The PDK used here is ASAP7 with modified .lib files: the timing, capacitance and power values were changed, while the .lef, .gds and wire RC files are unchanged. All results below are for the modified .lib, and differ from what the original PDK gives.

--- config.mk ---
export PLATFORM = asap7
export DESIGN_NAME = fifo_width_conv
export DESIGN_NICKNAME = d
export VERILOG_FILES = /design/src/rtl/fifo_wc_pkg.sv /design/src/rtl/fifo_wc_mem.sv /design/src/rtl/fifo_width_conv.sv
export SDC_FILE = /design/constraint.sdc
export NUM_CORES = 1
export LEC_CHECK = 0
export BUFFER_PORTS_ARGS = -buffer_cell BUFx2_ASAP7_75t_R
export CORE_MARGIN = 2.5
export CORE_UTILIZATION = 55
export CORNER = TC
export CTS_CLUSTER_SIZE = 8
export DETAILED_ROUTE_END_ITERATION = 8
export GPL_ROUTABILITY_DRIVEN = 0
export PLACE_DENSITY = 0.75
export SYNTH_ARGS = -nofsm -noshare
export SYNTH_HDL_FRONTEND = slang
export SYNTH_SLANG_ARGS = --single-unit
export TC_NLDM_LIB_FILES = /design/modified/asap7sc7p5t_AO_RVT_TT_nldm_211120.lib /design/modified/asap7sc7p5t_INVBUF_RVT_TT_nldm_220122.lib /design/modified/asap7sc7p5t_OA_RVT_TT_nldm_211120.lib /design/modified/asap7sc7p5t_SIMPLE_RVT_TT_nldm_211120.lib /design/modified/asap7sc7p5t_SEQ_RVT_TT_nldm_220123.lib
export TNS_END_PERCENT = 1
--- constraint.sdc ---
# times in ps, capacitances in fF
create_clock -name clk -period 1320 [get_ports clk]
set_input_delay 66 -clock clk [delete_from_list [all_inputs] [get_ports clk]]
set_output_delay 66 -clock clk [all_outputs]
set_load 10 [all_outputs]
--- src/rtl/fifo_wc_pkg.sv ---
// Shared constants and helpers for the width-converting FIFO.
// Optional flush support is enabled in the top level by defining FIFO_WC_FLUSH_EN.
package fifo_wc_pkg;

    localparam int FIFO_WC_IN_W  = 8;
    localparam int FIFO_WC_RATIO = 2;
    localparam int FIFO_WC_DEPTH = 32;

    // What the output register does on the coming edge.
    typedef enum logic [1:0] {
        LOAD_NONE,
        LOAD_FULL,
        LOAD_PARTIAL,
        LOAD_DRAIN
    } load_e;

    function automatic int clog2(input int value);
        int r;
        r = 0;
        while ((1 << r) < value) begin
            r = r + 1;
        end
        return r;
    endfunction

    // Low bit of packed word k; word 0 (oldest) lands in the MSBs.
    function automatic int pack_offset(input int in_w, input int ratio, input int k);
        return in_w * (ratio - 1 - k);
    endfunction

endpackage

--- src/rtl/fifo_wc_mem.sv ---
// Storage array for the width-converting FIFO: one write port and RATIO
// asynchronous read ports at consecutive addresses (wrapping modulo DEPTH).
module fifo_wc_mem
    import fifo_wc_pkg::*;
#(
    parameter int W     = FIFO_WC_IN_W,
    parameter int RATIO = FIFO_WC_RATIO,
    parameter int DEPTH = FIFO_WC_DEPTH,
    localparam int AW   = clog2(DEPTH)
) (
    input  logic                      clk,
    input  logic                      wr_en,
    input  logic [AW-1:0]             wr_addr,
    input  logic [W-1:0]              wr_data,
    input  logic [AW-1:0]             rd_base,
    output logic [RATIO-1:0][W-1:0]   rd_data
);

    logic [W-1:0] mem [DEPTH];

    always_ff @(posedge clk) begin
        if (wr_en) begin
            mem[wr_addr] <= wr_data;
        end
    end

    // Address arithmetic is AW bits wide, so the window wraps past DEPTH-1 for free.
    for (genvar gi = 0; gi < RATIO; gi++) begin : g_rd
        assign rd_data[gi] = mem[rd_base + AW'(gi)];
    end

endmodule

--- src/rtl/fifo_width_conv.sv ---
// Width-converting FIFO: packs RATIO input words (oldest in the MSBs) into one registered output word.
// Define FIFO_WC_FLUSH_EN to add the flush input and out_partial output for zero-padded residual words.
module fifo_width_conv
    import fifo_wc_pkg::*;
#(
    parameter int IN_W  = FIFO_WC_IN_W,
    parameter int RATIO = FIFO_WC_RATIO,
    parameter int DEPTH = FIFO_WC_DEPTH
) (
    input  logic                    clk,
    input  logic                    rstn,
    input  logic                    in_valid,
    output logic                    in_ready,
    input  logic [IN_W-1:0]         in_data,
    output logic                    out_valid,
    input  logic                    out_ready,
    output logic [IN_W*RATIO-1:0]   out_data,
    output logic [clog2(DEPTH):0]   level
`ifdef FIFO_WC_FLUSH_EN
    ,
    input  logic                    flush,
    output logic                    out_partial
`endif
);

    localparam int AW = clog2(DEPTH);
    localparam int PW = AW + 1;
    localparam int OW = IN_W * RATIO;

    logic [PW-1:0] wr_ptr_reg, wr_ptr_next;
    logic [PW-1:0] rd_ptr_reg, rd_ptr_next;
    logic [PW-1:0] count;
    logic          out_valid_reg, out_valid_next;
    logic [OW-1:0] out_data_reg, out_data_next;
    logic          push;
    logic          out_free;
    logic          flush_hold;
    load_e         load_sel;

    logic [RATIO-1:0][IN_W-1:0] rd_words;
    logic [OW-1:0]              full_word;
    logic [OW-1:0]              partial_word;

    assign count    = wr_ptr_reg - rd_ptr_reg;
    assign in_ready = (count < PW'(DEPTH)) && !flush_hold;
    assign push     = in_valid && in_ready;
    assign out_free = !out_valid_reg || out_ready;

    fifo_wc_mem #(
        .W     (IN_W),
        .RATIO (RATIO),
        .DEPTH (DEPTH)
    ) u_mem (
        .clk     (clk),
        .wr_en   (push),
        .wr_addr (wr_ptr_reg[AW-1:0]),
        .wr_data (in_data),
        .rd_base (rd_ptr_reg[AW-1:0]),
        .rd_data (rd_words)
    );

    // Words beyond the residual count are zero-filled for a flushed partial word.
    for (genvar gi = 0; gi < RATIO; gi++) begin : g_pack
        assign full_word[pack_offset(IN_W, RATIO, gi) +: IN_W]    = rd_words[gi];
        assign partial_word[pack_offset(IN_W, RATIO, gi) +: IN_W] =
            (PW'(gi) < count) ? rd_words[gi] : '0;
    end

    always_comb begin
        load_sel = LOAD_NONE;
        if (out_free) begin
            if (count >= PW'(RATIO)) begin
                load_sel = LOAD_FULL;
            end else if (flush_hold && (count != '0)) begin
                load_sel = LOAD_PARTIAL;
            end else if (out_valid_reg) begin
                load_sel = LOAD_DRAIN;
            end
        end
    end

    always_comb begin
        wr_ptr_next    = wr_ptr_reg + PW'(push);
        rd_ptr_next    = rd_ptr_reg;
        out_valid_next = out_valid_reg;
        out_data_next  = out_data_reg;
        case (load_sel)
            LOAD_FULL: begin
                rd_ptr_next    = rd_ptr_reg + PW'(RATIO);
                out_valid_next = 1'b1;
                out_data_next  = full_word;
            end
            LOAD_PARTIAL: begin
                rd_ptr_next    = wr_ptr_reg;
                out_valid_next = 1'b1;
                out_data_next  = partial_word;
            end
            LOAD_DRAIN: begin
                out_valid_next = 1'b0;
            end
            default: begin
            end
        endcase
    end

    always_ff @(posedge clk or negedge rstn) begin
        if (!rstn) begin
            wr_ptr_reg    <= '0;
            rd_ptr_reg    <= '0;
            out_valid_reg <= 1'b0;
            out_data_reg  <= '0;
        end else begin
            wr_ptr_reg    <= wr_ptr_next;
            rd_ptr_reg    <= rd_ptr_next;
            out_valid_reg <= out_valid_next;
            out_data_reg  <= out_data_next;
        end
    end

`ifdef FIFO_WC_FLUSH_EN
    logic flush_pending_reg, flush_pending_next;
    logic out_partial_reg, out_partial_next;
    logic [PW-1:0] count_after;

    assign flush_hold  = flush_pending_reg;
    assign count_after = wr_ptr_next - rd_ptr_next;

    // Pending stays up until storage has been emptied; a new flush re-arms it.
    always_comb begin
        flush_pending_next = flush || (flush_pending_reg && (count_after != '0));
        out_partial_next   = out_partial_reg;
        if (load_sel == LOAD_FULL) begin
            out_partial_next = 1'b0;
        end else if (load_sel == LOAD_PARTIAL) begin
            out_partial_next = 1'b1;
        end
    end

    always_ff @(posedge clk or negedge rstn) begin
        if (!rstn) begin
            flush_pending_reg <= 1'b0;
            out_partial_reg   <= 1'b0;
        end else begin
            flush_pending_reg <= flush_pending_next;
            out_partial_reg   <= out_partial_next;
        end
    end

    assign out_partial = out_partial_reg;
`else
    assign flush_hold = 1'b0;
`endif

    assign out_valid = out_valid_reg;
    assign out_data  = out_data_reg;
    assign level     = count;

endmodule

--- asap7_excerpts/config.mk ---
# From asap7/config.mk (excerpt)
# A value set with ?= is a default, which the design's own settings replace.
export DONT_USE_CELLS          = *x1p*_ASAP7* *xp*_ASAP7*
export DONT_USE_CELLS          += SDF* ICG*
export PLACE_DENSITY ?= 0.60
export MIN_ROUTING_LAYER       ?= M2
export MIN_CLK_ROUTING_LAYER   ?= M4
export MAX_ROUTING_LAYER       ?= M7
--- asap7_excerpts/tech.lef ---
# From asap7/lef/asap7_tech_1x_201209.lef (excerpt)
LAYER M2
  TYPE ROUTING ;
  DIRECTION HORIZONTAL ;
  WIDTH 0.018 ;
  PITCH 0.045 0.036 ;
END M2
LAYER M3
  TYPE ROUTING ;
  DIRECTION VERTICAL ;
  PITCH 0.036 ;
  WIDTH 0.018 ;
END M3
LAYER M4
  TYPE ROUTING ;
  DIRECTION HORIZONTAL ;
  PITCH 0.048 ;
  WIDTH 0.024 ;
END M4
LAYER M5
  TYPE ROUTING ;
  DIRECTION VERTICAL ;
  PITCH 0.048 ;
  WIDTH 0.024 ;
END M5
LAYER M6
  TYPE ROUTING ;
  DIRECTION HORIZONTAL ;
  PITCH 0.064 ;
  WIDTH 0.032 ;
END M6
LAYER M7
  TYPE ROUTING ;
  DIRECTION VERTICAL ;
  PITCH 0.064 ;
  WIDTH 0.032 ;
  TYPE ROUTING ;
  DIRECTION VERTICAL ;
END M7
# From asap7/lef/asap7sc7p5t_28_R_1x_220121a.lef (excerpt)
SITE asap7sc7p5t
  CLASS CORE ;
  SIZE 0.054 BY 0.270 ;
END asap7sc7p5t
--- asap7_excerpts/setRC.tcl ---
# From asap7/setRC.tcl (excerpt)
# kohm/um and fF/um, for estimates until the routed wires are extracted.
set_layer_rc -layer M2 -resistance 4.62311E-02 -capacitance 1.84542E-01
set_layer_rc -layer M3 -resistance 3.63251E-02 -capacitance 1.53955E-01
set_layer_rc -layer M4 -resistance 2.03083E-02 -capacitance 1.89434E-01
set_layer_rc -layer M5 -resistance 1.93005E-02 -capacitance 1.71593E-01
set_layer_rc -layer M6 -resistance 1.18619E-02 -capacitance 1.76146E-01
set_layer_rc -layer M7 -resistance 1.25311E-02 -capacitance 1.47030E-01
set_wire_rc -signal -resistance 3.23151E-02 -capacitance 1.73323E-01
set_wire_rc -clock -resistance 5.13971E-02 -capacitance 1.44549E-01
--- asap7_excerpts/modified/cells.lib ---
/* Modified .lib (not the original ASAP7 values) */
/* An excerpt, not the whole library; the values are the modified ones that the flow read. Cells:
   for some kinds of gate, the type with the most instances after synthesis of run 1. Some cells of
   the worst setup path after synthesis of run 1 are included. Delay tables are given for some arcs
   of that path, cut to the rows and columns near its slews and loads. Of an arc's conditions, only
   those that set its delay on the path are kept. Further tables are examples, with their first few
   index points only. Units and nominal conditions, the same in each file, are given once.
   Everything else is left out. */
/* /design/modified/asap7sc7p5t_AO_RVT_TT_nldm_211120.lib (modified) */
library (asap7sc7p5t_AO_RVT_TT_nldm_211120) {
  delay_model : table_lookup;
  capacitive_load_unit (1,ff);
  leakage_power_unit : "1pW";
  time_unit : "1ps";
  voltage_unit : "1V";
  input_threshold_pct_fall : 50;
  input_threshold_pct_rise : 50;
  nom_voltage : 0.7;
  output_threshold_pct_fall : 50;
  output_threshold_pct_rise : 50;
  slew_lower_threshold_pct_fall : 10;
  slew_lower_threshold_pct_rise : 10;
  slew_upper_threshold_pct_fall : 90;
  slew_upper_threshold_pct_rise : 90;
  lu_table_template (delay_template_7x7_x1) {
    variable_1 : input_net_transition;
    variable_2 : total_output_net_capacitance;
  }
  power_lut_template (power_template_7x7_x1) {
    variable_1 : input_transition_time;
    variable_2 : total_output_net_capacitance;
  }
  cell (AOI21x1_ASAP7_75t_R) {
    area : 0.11664;
    leakage_power () {
      value : 48.2444;
    }
    pin (Y) {
      direction : output;
      function : "(!A1 * !B) + (!A2 * !B)";
      max_capacitance : 23.04;
      internal_power () {
        related_pin : "B";
        when : "(!A1 * !A2)";
        rise_power (power_template_7x7_x1) {
          index_1 ("5, 10, 20");
          index_2 ("0.36, 0.72");
          values ( \
            "0.27395, 0.278212", \
            "0.267745, 0.273047", \
            "0.267462, 0.267396" \
          );
        }
      }
    }
    pin (A1) {
      direction : input;
      capacitance : 1.4574;
    }
    pin (A2) {
      direction : input;
      capacitance : 1.26191;
    }
    pin (B) {
      direction : input;
      capacitance : 1.48602;
    }
  }
  cell (AOI22x1_ASAP7_75t_R) {
    area : 0.1458;
    pin (Y) {
      direction : output;
      function : "(!A1 * !B1) + (!A1 * !B2) + (!A2 * !B1) + (!A2 * !B2)";
      max_capacitance : 46.08;
      timing () {
        related_pin : "A2";
        timing_sense : negative_unate;
        timing_type : combinational;
        when : "(A1 * !B1 * B2)";
        cell_rise (delay_template_7x7_x1) {
          index_1 ("20, 40");
          index_2 ("0.72, 1.44, 2.88");
          values ( \
            "17.7066, 20.9772, 27.3737", \
            "22.8348, 27.2015, 34.6776" \
          );
        }
      }
    }
    pin (A1) {
      direction : input;
      capacitance : 1.40334;
    }
    pin (A2) {
      direction : input;
      capacitance : 1.57917;
    }
    pin (B1) {
      direction : input;
      capacitance : 1.28047;
    }
    pin (B2) {
      direction : input;
      capacitance : 1.46897;
    }
  }
}
/* /design/modified/asap7sc7p5t_INVBUF_RVT_TT_nldm_220122.lib (modified) */
library (asap7sc7p5t_INVBUF_RVT_TT_nldm_211120) {
  lu_table_template (delay_template_7x7_x1) {
    variable_1 : input_net_transition;
    variable_2 : total_output_net_capacitance;
  }
  cell (BUFx2_ASAP7_75t_R) {
    area : 0.0729;
    leakage_power () {
      value : 88.6769;
    }
    pin (Y) {
      direction : output;
      function : "A";
      max_capacitance : 92.16;
      timing () {
        related_pin : "A";
        timing_sense : positive_unate;
        timing_type : combinational;
        cell_rise (delay_template_7x7_x1) {
          index_1 ("20, 40");
          index_2 ("2.88, 5.76, 11.52");
          values ( \
            "23.4738, 29.0123, 39.5967", \
            "28.5568, 34.1531, 44.7827" \
          );
        }
      }
    }
    pin (A) {
      direction : input;
      capacitance : 0.678534;
    }
  }
  cell (INVx1_ASAP7_75t_R) {
    area : 0.04374;
    leakage_power () {
      value : 21.4867;
    }
    pin (Y) {
      direction : output;
      function : "!A";
      max_capacitance : 46.08;
    }
    pin (A) {
      direction : input;
      capacitance : 0.768711;
    }
  }
  cell (INVx2_ASAP7_75t_R) {
    area : 0.05832;
    pin (Y) {
      direction : output;
      function : "!A";
      max_capacitance : 92.16;
      timing () {
        related_pin : "A";
        timing_sense : negative_unate;
        timing_type : combinational;
        cell_rise (delay_template_7x7_x1) {
          index_1 ("20, 40");
          index_2 ("5.76, 11.52, 23.04");
          values ( \
            "19.5337, 30.1861, 51.4871", \
            "26.1425, 37.2242, 58.4485" \
          );
        }
      }
    }
    pin (A) {
      direction : input;
      capacitance : 1.47908;
    }
  }
}
/* /design/modified/asap7sc7p5t_OA_RVT_TT_nldm_211120.lib (modified) */
library (asap7sc7p5t_OA_RVT_TT_nldm_211120) {
  lu_table_template (delay_template_7x7_x1) {
    variable_1 : input_net_transition;
    variable_2 : total_output_net_capacitance;
  }
  power_lut_template (power_template_7x7_x1) {
    variable_1 : input_transition_time;
    variable_2 : total_output_net_capacitance;
  }
  cell (OA211x2_ASAP7_75t_R) {
    area : 0.11664;
    leakage_power () {
      value : 107.743;
    }
    pin (Y) {
      direction : output;
      function : "(A1 * B * C) + (A2 * B * C)";
      max_capacitance : 92.16;
      timing () {
        related_pin : "A1";
        timing_sense : positive_unate;
        timing_type : combinational;
        cell_rise (delay_template_7x7_x1) {
          index_1 ("5, 10");
          index_2 ("1.44, 2.88, 5.76");
          values ( \
            "20.8394, 24.1558, 29.693", \
            "21.9555, 25.2762, 30.8068" \
          );
        }
      }
      internal_power () {
        related_pin : "C";
        when : "(!A1 * A2 * B)";
        rise_power (power_template_7x7_x1) {
          index_1 ("5, 10");
          index_2 ("1.44, 2.88");
          values ( \
            "0.293746, 0.303395", \
            "0.290669, 0.300535" \
          );
        }
      }
    }
    pin (A1) {
      direction : input;
      capacitance : 0.683329;
    }
    pin (A2) {
      direction : input;
      capacitance : 0.723671;
    }
    pin (B) {
      direction : input;
      capacitance : 0.551337;
    }
    pin (C) {
      direction : input;
      capacitance : 0.566236;
    }
  }
}
/* /design/modified/asap7sc7p5t_SIMPLE_RVT_TT_nldm_211120.lib (modified) */
library (asap7sc7p5t_SIMPLE_RVT_TT_nldm_211120) {
  lu_table_template (delay_template_7x7_x1) {
    variable_1 : input_net_transition;
    variable_2 : total_output_net_capacitance;
  }
  cell (AND4x1_ASAP7_75t_R) {
    area : 0.10206;
    leakage_power () {
      value : 60.8043;
    }
    pin (Y) {
      direction : output;
      function : "(A * B * C * D)";
      max_capacitance : 46.08;
      timing () {
        related_pin : "A";
        timing_sense : positive_unate;
        timing_type : combinational;
        cell_rise (delay_template_7x7_x1) {
          index_1 ("5, 10");
          index_2 ("0.72, 1.44");
          values ( \
            "32.4919, 37.5812", \
            "33.8845, 39.0173" \
          );
        }
      }
    }
    pin (A) {
      direction : input;
      capacitance : 0.743275;
    }
    pin (B) {
      direction : input;
      capacitance : 0.690651;
    }
    pin (C) {
      direction : input;
      capacitance : 0.68663;
    }
    pin (D) {
      direction : input;
      capacitance : 0.709724;
    }
  }
  cell (FAx1_ASAP7_75t_R) {
    area : 0.20412;
    leakage_power () {
      value : 78.5099;
    }
    pin (CON) {
      direction : output;
      function : "(!A * !B) + (!A * !CI) + (!B * !CI)";
      max_capacitance : 46.08;
    }
    pin (SN) {
      direction : output;
      function : "(A * B * !CI) + (A * !B * CI) + (!A * B * CI) + (!A * !B * !CI)";
      max_capacitance : 46.08;
      timing () {
        related_pin : "A";
        timing_sense : positive_unate;
        timing_type : combinational;
        when : "(!B * CI)";
        cell_rise (delay_template_7x7_x1) {
          index_1 ("10, 20, 40");
          index_2 ("5.76, 11.52, 23.04, 46.08");
          values ( \
            "133.211, 240.855, 456.513, 887.379", \
            "136.013, 243.564, 459.327, 890.275", \
            "141.056, 248.829, 464.326, 895.238" \
          );
        }
      }
    }
    pin (A) {
      direction : input;
      capacitance : 1.91831;
    }
    pin (B) {
      direction : input;
      capacitance : 2.09655;
    }
    pin (CI) {
      direction : input;
      capacitance : 1.56918;
    }
  }
  cell (NAND2x1_ASAP7_75t_R) {
    area : 0.08748;
    leakage_power () {
      value : 45.6178;
    }
    pin (Y) {
      direction : output;
      function : "(!A) + (!B)";
      max_capacitance : 46.08;
      timing () {
        related_pin : "A";
        timing_sense : negative_unate;
        timing_type : combinational;
        cell_rise (delay_template_7x7_x1) {
          index_1 ("5, 10, 20");
          index_2 ("0.72, 1.44, 2.88");
          values ( \
            "12.3487, 15.8761, 22.7561", \
            "14.3901, 18.0333, 24.8903", \
            "18.7433, 22.3179, 29.2598" \
          );
        }
      }
    }
    pin (A) {
      direction : input;
      capacitance : 1.16842;
    }
    pin (B) {
      direction : input;
      capacitance : 1.16859;
    }
  }
  cell (NOR2x1_ASAP7_75t_R) {
    area : 0.08748;
    leakage_power () {
      value : 31.1839;
    }
    pin (Y) {
      direction : output;
      function : "(!A * !B)";
      max_capacitance : 46.08;
      timing () {
        related_pin : "A";
        timing_sense : negative_unate;
        timing_type : combinational;
        cell_fall (delay_template_7x7_x1) {
          index_1 ("80, 160, 320");
          index_2 ("1.44, 2.88, 5.76, 11.52");
          values ( \
            "43.5246, 55.9416, 75.2328, 105.506", \
            "58.9758, 75.8713, 102.277, 142.314", \
            "80.4692, 103.075, 138.923, 192.791" \
          );
        }
      }
    }
    pin (A) {
      direction : input;
      capacitance : 1.46199;
    }
    pin (B) {
      direction : input;
      capacitance : 1.48508;
    }
  }
  cell (OR5x1_ASAP7_75t_R) {
    area : 0.11664;
    leakage_power () {
      value : 43.7886;
    }
    pin (Y) {
      direction : output;
      function : "(A) + (B) + (C) + (D) + (E)";
      max_capacitance : 46.08;
      timing () {
        related_pin : "A";
        timing_sense : positive_unate;
        timing_type : combinational;
        cell_rise (delay_template_7x7_x1) {
          index_1 ("5, 10");
          index_2 ("0.72, 1.44, 2.88");
          values ( \
            "23.3232, 27.887, 36.2686", \
            "25.7648, 30.2924, 38.6494" \
          );
        }
      }
    }
    pin (A) {
      direction : input;
      capacitance : 0.666493;
    }
    pin (B) {
      direction : input;
      capacitance : 0.60587;
    }
    pin (C) {
      direction : input;
      capacitance : 0.603728;
    }
    pin (D) {
      direction : input;
      capacitance : 0.60454;
    }
    pin (E) {
      direction : input;
      capacitance : 0.652668;
    }
  }
  cell (TIEHIx1_ASAP7_75t_R) {
    area : 0.04374;
    leakage_power () {
      value : 0.605015;
    }
    pin (H) {
      direction : output;
      function : "1";
    }
  }
  cell (XNOR2x2_ASAP7_75t_R) {
    area : 0.16038;
    leakage_power () {
      value : 132.461;
    }
    pin (Y) {
      direction : output;
      function : "(A * B) + (!A * !B)";
      max_capacitance : 92.16;
      timing () {
        related_pin : "A";
        timing_sense : positive_unate;
        timing_type : combinational;
        when : "B";
        cell_rise (delay_template_7x7_x1) {
          index_1 ("5, 10");
          index_2 ("1.44, 2.88, 5.76");
          values ( \
            "31.2817, 36.561, 45.6271", \
            "32.9311, 38.2096, 47.2776" \
          );
        }
      }
    }
    pin (A) {
      direction : input;
      capacitance : 0.962928;
    }
    pin (B) {
      direction : input;
      capacitance : 0.930945;
    }
  }
}
/* /design/modified/asap7sc7p5t_SEQ_RVT_TT_nldm_220123.lib (modified) */
library (asap7sc7p5t_SEQ_RVT_TT_nldm_220123) {
  lu_table_template (delay_template_7x7) {
    variable_1 : input_net_transition;
    variable_2 : total_output_net_capacitance;
  }
  power_lut_template (passive_power_template_7x1) {
    variable_1 : input_transition_time;
  }
  cell (DFFASRHQNx1_ASAP7_75t_R) {
    area : 0.37908;
    pin (QN) {
      direction : output;
      function : "IQN";
      max_capacitance : 46.08;
      timing () {
        related_pin : "CLK";
        timing_sense : non_unate;
        timing_type : rising_edge;
        cell_fall (delay_template_7x7) {
          index_1 ("5, 10");
          index_2 ("0.72, 1.44");
          values ( \
            "50.2236, 55.8077", \
            "51.8667, 57.4636" \
          );
        }
      }
    }
    pin (CLK) {
      direction : input;
      capacitance : 0.541592;
    }
    pin (D) {
      direction : input;
      capacitance : 0.657164;
    }
    pin (RESETN) {
      direction : input;
      capacitance : 0.865554;
    }
    pin (SETN) {
      direction : input;
      capacitance : 1.26296;
    }
    ff (IQN,IQNN) {
      clear : "!SETN";
      clocked_on : "CLK";
      next_state : "!D";
      preset : "!RESETN";
    }
  }
  cell (DFFHQNx1_ASAP7_75t_R) {
    area : 0.2916;
    leakage_power () {
      value : 114.868;
    }
    pin (QN) {
      direction : output;
      function : "IQN";
      max_capacitance : 46.08;
    }
    pin (CLK) {
      direction : input;
      capacitance : 0.555441;
      internal_power () {
        when : "(!D * !QN)";
        fall_power (passive_power_template_7x1) {
          index_1 ("5, 10");
          values ( \
            "0.987, 0.981097" \
          );
        }
      }
    }
    pin (D) {
      direction : input;
      capacitance : 0.653822;
    }
    ff (IQN,IQNN) {
      clocked_on : "CLK";
      next_state : "!D";
    }
  }
}
Results with the modified .lib:
Word-level counts from Yosys, hierarchy flattened --
Memory sizes are Yosys's and may differ from the RTL's. Index checks and enable logic that the tools add are counted.
Word-level totals: output and inout bits 24, register bits 29, memories kept 1, word-level logic and storage cells 32, latch bits 0, memory bits (writable) 256, memory bits (read-only) 0
Memory list:
- u_mem.mem | depth 32, bits a word 8, rd ports 2, clocked after Yosys merged registers in 0, wr ports 1, line fifo_wc_mem.sv:19 | logic [W-1:0] mem [DEPTH];
Operators by class: eq/ne operators 3, multiplexer cells 10, magnitude comparators 4, shift operators 0, divide/modulo/power cells 0, multipliers 0, reduce and logical (&&, ||, !) cells 6, bitwise logic cells 0, $add $sub $neg 4
Operators by type and width (number):
- one-hot mux 16 bit (2 select lines) | 1
- 2-to-1 mux 8 bit | 2
- less-than comparator 1 x 6 -> 1 bit, first input constant | 2
- one-hot mux 6 bit (2 select lines) | 1
- adder 6 x 1 -> 6 bit | 1
- adder 6 x 2 -> 6 bit, second input constant | 1
- >= comparator 6 x 2 -> 1 bit, second input constant | 1
- less-than comparator 6 bit, second input constant | 1
- 2-to-1 mux 2 bit | 3
- subtractor 6 bit | 1
- adder 5 x 1 -> 5 bit, second input constant | 1
- == test 2 bit, second input constant | 2
- nonzero test 2 bit | 2
- == test 2 x 1 -> 1 bit, second input constant | 1
- 2-to-1 mux 1 bit | 2
- one-hot mux 1 bit (2 select lines) | 1
- OR reduction 2 bit | 1
- logical AND 1 bit | 1
- zero test 1 bit | 1
- logical OR 1 bit | 1

Longest topological paths before layout --
Gate-level depths: netlist of run 1.
depth in word-level cells 7, depth in mapped cells 11

Hierarchy --
Synthesis of run 1 repeated with hierarchy kept, for this count alone.
Unflattened totals: cell total of the unflattened synthesis 2078, area, all modules 246.285 µm²
Modules (own cells, without submodules):
- fifo_wc_mem | area an instance 223.351 µm², seq. area each 74.650 µm², instances 1, cells each 1917
- fifo_width_conv | area an instance 22.934 µm², seq. area each 10.614 µm², instances 1, cells each 161

Worst setup path after synthesis of run 1 --
OpenSTA, ideal clock, no wires.
path type reg-to-reg, start register rd_ptr_reg[1], end register out_data_reg[0] (netlist: out_data[0]), buffers on the path 4, arrival time 653.9 ps, slack 639.9 ps, clock period less this slack 680.1 ps, cell stages (with the launch flop) 10, data required time 1293.8 ps, setup time 26.2 ps, path through DFFASRHQNx1 > BUFx3 > INVx2 > BUFx2 > FAx1 > NOR2x1 > AO32x1 > BUFx6f > BUFx6f > AOI22x1
On the way: longest elaborated chain between the ends 6
RTL lines:
- start: declaration | line fifo_width_conv.sv:31 | logic [PW-1:0] rd_ptr_reg, rd_ptr_next;
- start signal: assignment | line fifo_width_conv.sv:114 | rd_ptr_reg <= rd_ptr_next;
- subtractor 6 bit (*) | line fifo_width_conv.sv:44 | assign count = wr_ptr_reg - rd_ptr_reg;
- net level[1] | line fifo_width_conv.sv:18 | output logic [clog2(DEPTH):0] level
- >= comparator 6 x 2 -> 1 bit | line fifo_width_conv.sv:72 | if (count >= PW'(RATIO)) begin
- 2-to-1 mux 2 bit | line fifo_width_conv.sv:72
- 2-to-1 mux 2 bit | line fifo_width_conv.sv:71 | if (out_free) begin
- == test 2 bit or == test 2 x 1 -> 1 bit (tied branches) | line fifo_width_conv.sv:87 | case (load_sel)
- one-hot mux 16 bit (2 select lines) or nonzero test 2 bit (tied branches)
- end signal: assignment | line fifo_width_conv.sv:116 | out_data_reg <= out_data_next;
- end: declaration | line fifo_width_conv.sv:34 | logic [OW-1:0] out_data_reg, out_data_next;
The timed path passes the listed nets; every way through them passes the cells marked *. A chain may end at the register's enable or synchronous reset.

Final worst setup path of run 1 --
start register rd_ptr_reg[4], end memory u_mem.mem[5][2] (netlist bit)
On the way: longest elaborated chain between the ends 5
RTL lines:
- subtractor 6 bit | line fifo_width_conv.sv:44
- less-than comparator 6 bit | line fifo_width_conv.sv:45 | assign in_ready = (count < PW'(DEPTH)) && !flush_hold;
- logical AND 1 bit | line fifo_width_conv.sv:46 | assign push = in_valid && in_ready;
- 2-to-1 mux 1 bit | line fifo_wc_mem.sv:22 | if (wr_en) begin
- 2-to-1 mux 1 bit (not written as such) | line fifo_wc_mem.sv:23 | mem[wr_addr] <= wr_data;
- end: declaration | line fifo_wc_mem.sv:19
Every way passes these cells.

Cells and area after synthesis of run 1, for the excerpt's cell types --
Instances and area:
- DFFHQNx1 | number 256, area 74.650 µm²
- INVx1 | number 162, area 7.086 µm²
- AOI21x1 | number 161, area 18.779 µm²
- BUFx2 | number 159, area 11.591 µm²
- AND4x1 | number 138, area 14.084 µm²
- NAND2x1 | number 136, area 11.897 µm²
- OA211x2 | number 125, area 14.580 µm²
- DFFASRHQNx1 | number 28, area 10.614 µm²
- OR5x1 | number 25, area 2.916 µm²
- AOI22x1 | number 19, area 2.770 µm²
- XNOR2x2 | number 8, area 1.283 µm²
- NOR2x1 | number 7, area 0.612 µm²
- INVx2 | number 4, area 0.233 µm²
- FAx1 | number 1, area 0.204 µm²
- TIEHIx1 | number 1, area 0.044 µm²
- types not in the excerpt (30) | number 397, area 42.267 µm²
- all cells | number 1627, area 213.612 µm²

Slew, load and delay along the worst setup path after synthesis of run 1 --
OpenSTA, ideal clock, no wires.
Start of the path: path type reg-to-reg, launch clock arrival 0.0 ps
Arc by arc:
- DFFASRHQNx1 | pins CLK to QN, edge in and out rise to fall, input slew 0.0 ps, fanout 1, load 0.80 fF, cell delay 49.2 ps, arrival at the output 49.2 ps
- BUFx3 | pins A to Y, edge in and out fall to fall, input slew 21.1 ps, fanout 10, load 8.00 fF, cell delay 28.4 ps, arrival at the output 77.6 ps
- INVx2 | pins A to Y, edge in and out fall to rise, input slew 20.7 ps, fanout 8, load 6.79 fF, cell delay 21.7 ps, arrival at the output 99.2 ps
- BUFx2 | pins A to Y, edge in and out rise to rise, input slew 30.9 ps, fanout 10, load 8.61 fF, cell delay 37.1 ps, arrival at the output 136.3 ps
- FAx1 | pins A to SN, edge in and out rise to rise, input slew 38.1 ps, fanout 3, load 12.05 fF, cell delay 258.2 ps, arrival at the output 394.5 ps
- NOR2x1 | pins A to Y, edge in and out rise to fall, input slew 335.7 ps, fanout 5, load 4.40 fF, cell delay 125.1 ps, arrival at the output 519.6 ps
- AO32x1 | pins A2 to Y, edge in and out fall to fall, input slew 141.3 ps, fanout 1, load 1.53 fF, cell delay 64.1 ps, arrival at the output 583.7 ps
- BUFx6f | pins A to Y, edge in and out fall to fall, input slew 21.6 ps, fanout 8, load 12.50 fF, cell delay 26.1 ps, arrival at the output 609.8 ps
- BUFx6f | pins A to Y, edge in and out fall to fall, input slew 17.5 ps, fanout 10, load 15.79 fF, cell delay 26.5 ps, arrival at the output 636.3 ps
- AOI22x1 | pins A2 to Y, edge in and out fall to rise, input slew 20.8 ps, fanout 1, load 0.66 fF, cell delay 17.6 ps, arrival at the output 653.9 ps
At the end point: arrival time 653.9 ps, data required time 1293.8 ps, slack 639.9 ps

Results with the modified .lib:
==> results of run 1 <==
[path summary, 6_finish.rpt]
check                                                start                         end  depth (start not counted)
min in group clk                                 out_ready    out_data[14]$_DFFE_PN0P_                          3
worst max register to register   rd_ptr_reg[4]$_DFFE_PN0P_   u_mem.mem[5][2]$_DFFE_PP_                         10
worst min-delay path                                  rstn       out_valid$_DFFE_PN0P_                          2
worst min register to register  u_mem.mem[23][7]$_DFFE_PP_  u_mem.mem[23][7]$_DFFE_PP_                          1
max in group asynchronous                             rstn     out_data[4]$_DFFE_PN0P_                          2
worst max-delay path             rd_ptr_reg[4]$_DFFE_PN0P_   u_mem.mem[5][2]$_DFFE_PP_                         10
[area by class of cell]
class | instances | share of cell area
multi-input cells | 982 | 0.486
flip-flops and latches | 284 | 0.391
clock buffers | 52 | 0.0358
inverters | 167 | 0.0341
repair buffers | 55 | 0.0277
well taps | 144 | 0.0192
tie cells | 29 | 0.00581
clock inverters | 2 | 0.000668
[per-layer routing]
layer  part of all wire  wire length, um  up-vias  global-route usage
M1                    -                -     5810                   -
M2                 0.34             1810     8759               0.235
M3                 0.49             2620     1448               0.204
M4                 0.15              816      102              0.0314
M5                0.017               92        2              0.0143
M6                    0                0        0                   0
M7                    0                0        -                   0
[critical path, delay by kind of cell, from the launching register on]
kind | cells | cell delay, ps
buf+inv | 5 | 300
simple gates | 2 | 96
flops | 1 | 126
compound gates | 3 | 132
[cells by family after synthesis]
| group | Yosys count | share of synthesized area |
|---|---|---|
| xor gates and xnor gates | 12 | 0.00921 |
| adders and majority gates | 2 | 0.00157 |
| AOI/OAI and AO/OA | 447 | 0.235 |
| other | 2 | 0.000410 |
| DFF | 284 | 0.399 |
| and+or+nand+nor | 521 | 0.251 |
| buffers and inverters | 359 | 0.104 |
[repair_timing]
action,CTS,global route
setup buffers,0,0
hold buffers,1,0
setup endpoints to repair,0,0
hold endpoints to repair,28,0
gates resized for setup,0,0
[power breakdown]
part	leakage, nW	switching [mW]	total [mW]	internal, mW
clock	6.75	0.103	0.309	0.207
sequential	30.9	0.0971	0.861	0.763
combinational	57.6	0.512	0.881	0.369
[cell usage in the layout, fill, tap and decap left out, types with 28 or more instances in the layout]
cell type / synthesis / layout
INVx1: 162 / 162
DFFASRHQNx1: 28 / 28
DFFHQNx1: 256 / 256
TIEHIx1: 1 / 28
OA211x2: 125 / 125
AND4x1: 138 / 138
NAND2x1: 136 / 136
AOI21x1: 161 / 161
BUFx8: 0 / 38
BUFx2: 159 / 44
AND5x1: 130 / 130
AO21x1: 100 / 100
==> results.txt, run 1 <==
# DRC - 0
Max Fclk - 1.35 GHz
# setup viols final - 0
Starting DRT DRC Count - 538
Relative slew slack - 0.205
Ys Warns - 1
Final hold slack - 8.12 ps
Core area - 382 um2
# diodes - 0
Via Count - 16100
Power per cell area - 9400 mW/mm2
Fillers - 1908
Worst-margin pin slew - 255 ps
Worst-case clock buffer depth - 3
Largest net degree at the start of global routing - 160
Clk slew on worst S/H paths - 14 ps
Post-synth top area share - 0.349
Layout Utilization - 0.571
Starting density of the core - 0.559
Global-route wire length before repair - 7940 um
RSZ-0062 raised after global routing - no
Outcome - complete, no violations
Endpoints failing hold - 0
Top cells by area, synth - DFFHQNx1 (35%), AOI21x1 (8.8%), AND5x1 (7.1%)
Crit path launch type - flop
Max Cap Violations - 0
# IOs - 36
Die area - 610 um2
Die X - 24.7 um
Max FFs per register - 256
Mean routed wirelength per cell - 3.11 um
Inst Count DP - 1656
Routed Antenna Nets - 0
Finished Cell Area - 218 um2
Clock root buffer - BUFx4
Leading area contributor after synthesis - DFFHQNx1
1st-pass router iterations - 4
Nets - 1573
Final period utilization - 0.561
Prevailing post-synth register cell - DFFHQNx1
H-tree Lvls - 2
Worst IR Drop VDD - 5.47 mV
CTS tree - built
Port Buf Inserts - 35
DP Wirelength - 3150 um
Multi-input logic area - 106 um2
Worst reg2reg setup slack - 579 ps
Post-synthesis cell count - 1627
Setup_tns - 0 ps
Synth Cell Area - 214 um2
Crit. End Element - flop
Area grow syn2layout - 2.14%
#FFs+latches synth - 284
Crit-path max FO - 111
Setup Skew - 9.24 ps
CTS Sinks - 284
PnR worst setup slack - 579 ps
Final min period - 741 ps
Hold Path Class - in -> async
Rows - 72
Die Y - 24.7 um
Critical Path Max Stage Delay - 128 ps
Post-DP Area - 208 um2
Post-synth ARST share - 0.0986
CP max stage cell - INVx1
Skew-Pair Late Insertion Delay - 96 ps
Req. time, crit path - 1399 ps
Top cells by count, synth - DFFHQNx1 (256), INVx1 (162), AOI21x1 (161), BUFx2 (159), AND4x1 (138)
Dpl ws - 590 ps
Most used cell, CP - BUFx24
Post-route non-filler standard cell count - 1715
Total Routing Usage GR - 0.100
WL final - 5340 um
Post-synthesis cell type count - 45
Sequential area share after synthesis - 0.399
Most frequent cell after synthesis - DFFHQNx1
FF+latch area - 85.3 um2
Synth Area per Inst - 0.131 um2
Pwr Total - 2.05 mW
Remaining Overflow, GRT - 0
Crit path DAT - 819 ps
Final Max Slew Viols - 0
Share of layout cells above drive strength 1 - 0.201
Pleak - 95.2 nW
Crit path cell chain - INVx1, NAND2x1, AO32x1, AOI22x1, INVx6, BUFx6f, BUFx24, BUFx24, NAND3x2, AO21x1
Vias in the first global route - 13700
Critical path class - reg -> reg
CTS buffer count - 41
Routed vias/inst - 9.40
Power figures use the tool's default switching activity.
==> inputs of run 2 (changes only) <==
Clock period 1320 ps to 740 ps, I/O delays scaled along.
Results with the modified .lib:
==> run 2 against run 1 <==
The run now ends with slew limit unresolved; hold slack got worse by 3.5 ps; fmax increased by 26%; cell count increased by 0.47%; die area unchanged; via count increased by 0.76%; critical path depth decreased by 2; register-to-register slack got worse by 430 ps; utilization decreased by 0.080 points; non-clock buffer count increased by 7; critical path type unchanged; largest cell class unchanged.
==> results.txt, run 2 (synthesized netlist as in run 1, its figures left out) <==
CTS tree - built
PostCTS Resize Cnt - 0
Clk slew on worst S/H paths - 15 ps
Remaining Overflow, GRT - 0
Req. time, crit path - 812 ps
PnR worst setup slack - 153 ps
Critical path class - reg -> reg
Hold Path Class - in -> async
Post-DP Area - 209 um2
Final hold slack - 4.61 ps
Dpl ws - 185 ps
Starting DRT DRC Count - 457
Routed vias/inst - 9.43
Skew-Pair Late Insertion Delay - 95 ps
# IOs - 36
Worst-case clock buffer depth - 3
Crit path launch type - flop
Port Buf Inserts - 35
RR Startpoint - wr_ptr_reg[3]$_DFF_PN0_
Worst R2R End - u_mem.mem[9][1]$_DFFE_PP_
Hold Buf Count CTS - 5
# diodes - 0
Worst reg2reg setup slack - 153 ps
Post-CTS Setup Inserts - 0
Total Routing Usage GR - 0.0992
Final Max Slew Viols - 20
CTS Sinks - 284
Routed Antenna Nets - 0
# DRC - 0
Max Cap Violations - 0
Final period utilization - 0.793
Relative slew slack - -0.0290
Pwr Total - 3.62 mW
Max FFs per register - 256
Pleak - 94.6 nW
Crit path DAT - 659 ps
Mean routed wirelength per cell - 3.07 um
Nets - 1580
Via Count - 16200
Clock root buffer - BUFx4
Finished Cell Area - 218 um2
Global-route wire length before repair - 7870 um
Commonest cells after routing, fill and taps aside - DFFHQNx1 (256), INVx1 (162), AOI21x1 (161)
Die X - 24.7 um
Final min period - 587 ps
Worst IR Drop VDD - 9.38 mV
Core area - 382 um2
Fillers - 1896
Crit. End Element - flop
Crit-path max FO - 92
Largest net degree at the start of global routing - 126
WL final - 5290 um
DP Wirelength - 3160 um
Endpoints failing hold - 0
Outcome - finished with violations
Die area - 610 um2
Setup_tns - 0 ps
Failing checks - slew limit
Die Y - 24.7 um
CTS buffer count - 41
R2R depth - 8
Worst-margin pin slew - 329 ps
Max Fclk - 1.70 GHz
# setup viols final - 0
Power per cell area - 16600 mW/mm2
Share of layout cells above drive strength 1 - 0.205
1st-pass router iterations - 4
Rows - 72
H-tree Lvls - 2
Setup Skew - 7.77 ps
RSZ-0062 raised after global routing - no
Starting density of the core - 0.559
Area grow syn2layout - 2.00%
Most common cell after layout, fill and taps aside - DFFHQNx1
Vias in the first global route - 13500
[run 2: changes by cell type in the layout (fill, tap and decap cells not counted), sizes merged]
cell	before	now
BUF	107	115
[run 2: worst max path at each step]
| stage | from | to | slack [ps] |
|---|---|---|---|
| 6_report | wr_ptr_reg[3]$_DFF_PN0_ | u_mem.mem[9][1]$_DFFE_PP_ | 153 |
| 5_1_grt | wr_ptr_reg[3]$_DFF_PN0_ | in_ready | 156 |
| 4_1_cts | rd_ptr_reg[2]$_DFFE_PN0P_ | in_ready | 182 |
| 3_5_place_dp | rd_ptr_reg[2]$_DFFE_PN0P_ | wr_ptr_reg[5]$_DFF_PN0_ | 185 |
| 3_3_place_gp | rd_ptr_reg[2]$_DFFE_PN0P_ | wr_ptr_reg[5]$_DFF_PN0_ | 189 |
| 2_1_floorplan | rd_ptr_reg[1]$_DFFE_PN0P_ | out_data[0]$_DFFE_PN0P_ | 60 |
[run 2: power breakdown]
part           internal, mW  total [mW]  switching (mW)
combinational         0.620        1.53           0.914
sequential             1.36        1.53           0.167
clock                 0.371       0.554           0.183
total                  2.35        3.62            1.26
[run 2: area by class of cell]
cell class | count | area [um2] | share of cell area
Clock buffer | 53 | 7.89 | 0.0362
Clock inverter | 2 | 0.146 | 0.000669
Inverter | 167 | 7.44 | 0.0341
Multi-Input combinational cell | 982 | 106 | 0.487
Sequential cell | 284 | 85.3 | 0.391
Tap cell | 144 | 4.20 | 0.0193
Tie cell | 29 | 1.27 | 0.00582
Timing Repair Buffer | 62 | 5.67 | 0.0260
[run 2: worst max-delay path, stage by stage (launching register included)]
cell	delay, ps
DFFASRHQNx1	135
INVx2	46
AO22x2	48
AO32x1	41
AOI22x1	39
INVx6	41
BUFx10	52
AND5x1	76
AOI21x1	18
[run 2: layer usage]
metal,part of all wire,track usage,vias to the layer above,wire (um)
M7,0,0,-,0
M6,0,0,0,0
M5,0.023,0.0172,0,124
M3,0.47,0.191,1396,2470
M4,0.15,0.0294,117,817
M1,-,-,5826,-
M2,0.36,0.246,8905,1880
[run 2: per-stage QoR]
stage | instances | utilization
2_1_floorplan | 1654 | -
3_3_place_gp | 1662 | 0.547
3_5_place_dp | 1662 | 0.547
4_1_cts | 1722 | 0.569
5_1_grt | 1723 | 0.570
6_report | 1723 | 0.570
==> inputs of run 3 (changes only) <==
Settings changed: ABC_AREA from default to 1.
Clock period 740 ps to 550 ps, I/O delays scaled along.
Results with the modified .lib:
==> run 3 against run 2 <==
The run now ends clean; critical path depth grew 2; total power up 48%; sequential share of layout area shrank 1.5 points; largest power group is now combinational logic.
==> results.txt, run 3 <==
Outcome - complete, no violations
Die X - 24.9 um
Req. time, crit path - 624 ps
Largest net degree at the start of global routing - 68
Synth Cell Area - 217 um2
Layout Utilization - 0.588
Post-DP Area - 218 um2
Final min period - 535 ps
Mean routed wirelength per cell - 2.49 um
RSZ-0062 raised after global routing - no
Die Y - 24.9 um
Die area - 619 um2
Switching Fraction - 0.349
Top cells by count, synth - OAI21x1 (519), INVx1 (303), DFFHQNx1 (256), BUFx2 (135), OA21x2 (129)
Worst IR Drop VDD - 11.5 mV
Starting DRT DRC Count - 354
Starting density of the core - 0.564
Skew-Pair Late Insertion Delay - 96 ps
Worst-margin pin slew - 226 ps
Worst-case clock buffer depth - 3
Port Buf Inserts - 35
# IOs - 36
Final Max Slew Viols - 0
R2R depth - 10
Share of layout cells above drive strength 1 - 0.226
H-tree Lvls - 2
1st-pass router iterations - 4
Max FFs per register - 256
Rows - 72
Cell-internal power - 3.49 mW
Crit-path max FO - 33
Nets - 1723
Total Routing Usage GR - 0.0895
DP Wirelength - 3000 um
CTS Sinks - 284
Inst Count DP - 1799
Via Count - 14800
Critical path class - reg -> reg
Remaining Overflow, GRT - 0
Endpoints failing hold - 0
Setup Skew - 8.47 ps
WL final - 4640 um
Routed Antenna Nets - 0
Seq pwr share - 0.388
CTS tree - built
Crit path launch type - flop
#FFs+latches synth - 284
Post-route non-filler standard cell count - 1864
Leading area contributor after synthesis - DFFHQNx1
Clock root buffer - BUFx4
Hold Path Class - in -> reg
Final period utilization - 0.973
Ys Warns - 1
Clk slew on worst S/H paths - 15 ps
Dpl ws - 42.3 ps
Prevailing post-synth register cell - DFFHQNx1
Crit. End Element - flop
Post-synthesis cell type count - 37
Finished Cell Area - 226 um2
Logic pwr share - 0.475
Power per cell area - 23700 mW/mm2
Pwr Total - 5.36 mW
Area grow syn2layout - 4.23%
Clock share of power - 0.137
Commonest cells after routing, fill and taps aside - OAI21x1 (519), INVx1 (289), DFFHQNx1 (256)
Most common cell after layout, fill and taps aside - OAI21x1
Synth Area per Inst - 0.128 um2
Post-synth ARST share - 0.0986
Pleak - 110 nW
Routed vias/inst - 7.92
Switching pwr - 1.87 mW
Core area - 385 um2
# diodes - 0
Relative slew slack - 0.295
CTS buffer count - 41
Sequential area share after synthesis - 0.393
# setup viols final - 0
Max Fclk - 1.87 GHz
Crit path DAT - 610 ps
PostCTS Resize Cnt - 0
Top cells by area, synth - DFFHQNx1 (34%), OAI21x1 (28%), INVx1 (6.1%)
Most frequent cell after synthesis - OAI21x1
Post-synth top area share - 0.344
Global-route wire length before repair - 7220 um
Vias in the first global route - 12900
Max Cap Violations - 0
WHS Path Cells - 4
Post-synthesis cell count - 1694
PnR worst setup slack - 14.6 ps
# DRC - 0
## run 3: cell types whose count changed after synthesis, moves of 125 or more
cell | previous run | this run
OA21x2 | 4 | 129
INVx1 | 162 | 303
AOI21x1 | 161 | 1
AND4x1 | 138 | 0
OAI21x1 | 2 | 519
AND5x1 | 130 | 0
## run 3: area by class of cell
class | count | area, um2
Timing Repair Buffer | 99 | 8.21
Tie cell | 29 | 1.27
Multi-Input combinational cell | 943 | 106
Clock inverter | 2 | 0.146
Tap cell | 144 | 4.20
Fill cell | 2013 | 159
Clock buffer | 51 | 7.74
Sequential cell | 284 | 85.3
Inverter | 312 | 14.1
## run 3: cell families after synthesis
group	count (synthesis)	synth area share
xor+xnor	12	0.00886
buf+inv	465	0.123
flops	284	0.393
fa+ha+maj	1	0.000940
simple gates	106	0.0492
compound gates	824	0.425
other cells	2	0.000403
## run 3: per-layer routing
metal / track usage / wire length [um] / vias up
M7: 0 / 0 / -
M6: 0 / 0 / 0
M5: 0.0127 / 66 / 2
M4: 0.0245 / 581 / 72
M3: 0.174 / 2190 / 910
M2: 0.223 / 1810 / 8229
M1: - / - / 5553
## run 3: path summary, 6_finish.rpt
path	from	end	slack, ps
worst max-delay path	wr_ptr_reg[3]$_DFF_PN0_	u_mem.mem[30][3]$_DFFE_PP_	15
worst min-delay path	in_data[5]	u_mem.mem[7][5]$_DFFE_PP_	7
worst max register to register	wr_ptr_reg[3]$_DFF_PN0_	u_mem.mem[30][3]$_DFFE_PP_	15
worst min register to register	u_mem.mem[4][4]$_DFFE_PP_	u_mem.mem[4][4]$_DFFE_PP_	59
max in group asynchronous	rstn	out_data[8]$_DFFE_PN0P_	505
min in group asynchronous	rstn	out_data[6]$_DFFE_PN0P_	8
## run 3: worst max-delay path: stages (launching register included)
cell,delay [ps]
DFFASRHQNx1,98
INVx3,29
NAND2x1,30
OA21x2,27
OAI21x1,12
XOR2x2,59
NAND2x2,48
OR2x6,89
BUFx6f,53
OAI21x1,18
OAI21x1,8
## run 3: timing repair
| item | in CTS | in global routing |
|---|---|---|
| hold endpoints to repair | 51 | 0 |
| hold buffers | 12 | 0 |
| setup buffers | 0 | 0 |
| setup endpoints to repair | 0 | 0 |
## run 3: power by group through the flow
stage / registers [mW] / clock network (mW) / logic, mW
finish: 2.08 / 0.735 / 2.54
global route: 2.09 / 0.759 / 2.63
CTS: 2.08 / 0.737 / 2.54
detailed placement: 2.12 / 0 / 2.53
global placement: 2.11 / 0 / 2.52
floorplan: 2.09 / 0 / 2.40
## run 3: metrics by stage
| step | hold slack [ps] | setup TNS, ps |
|---|---|---|
| 6_report | 7.09 | 0 |
| 2_1_floorplan | 7.18 | -455 |
| 4_1_cts | 3.08 | 0 |
| 3_5_place_dp | 53.8 | 0 |
| 5_1_grt | 3.17 | 0 |
| 3_3_place_gp | 53.7 | 0 |
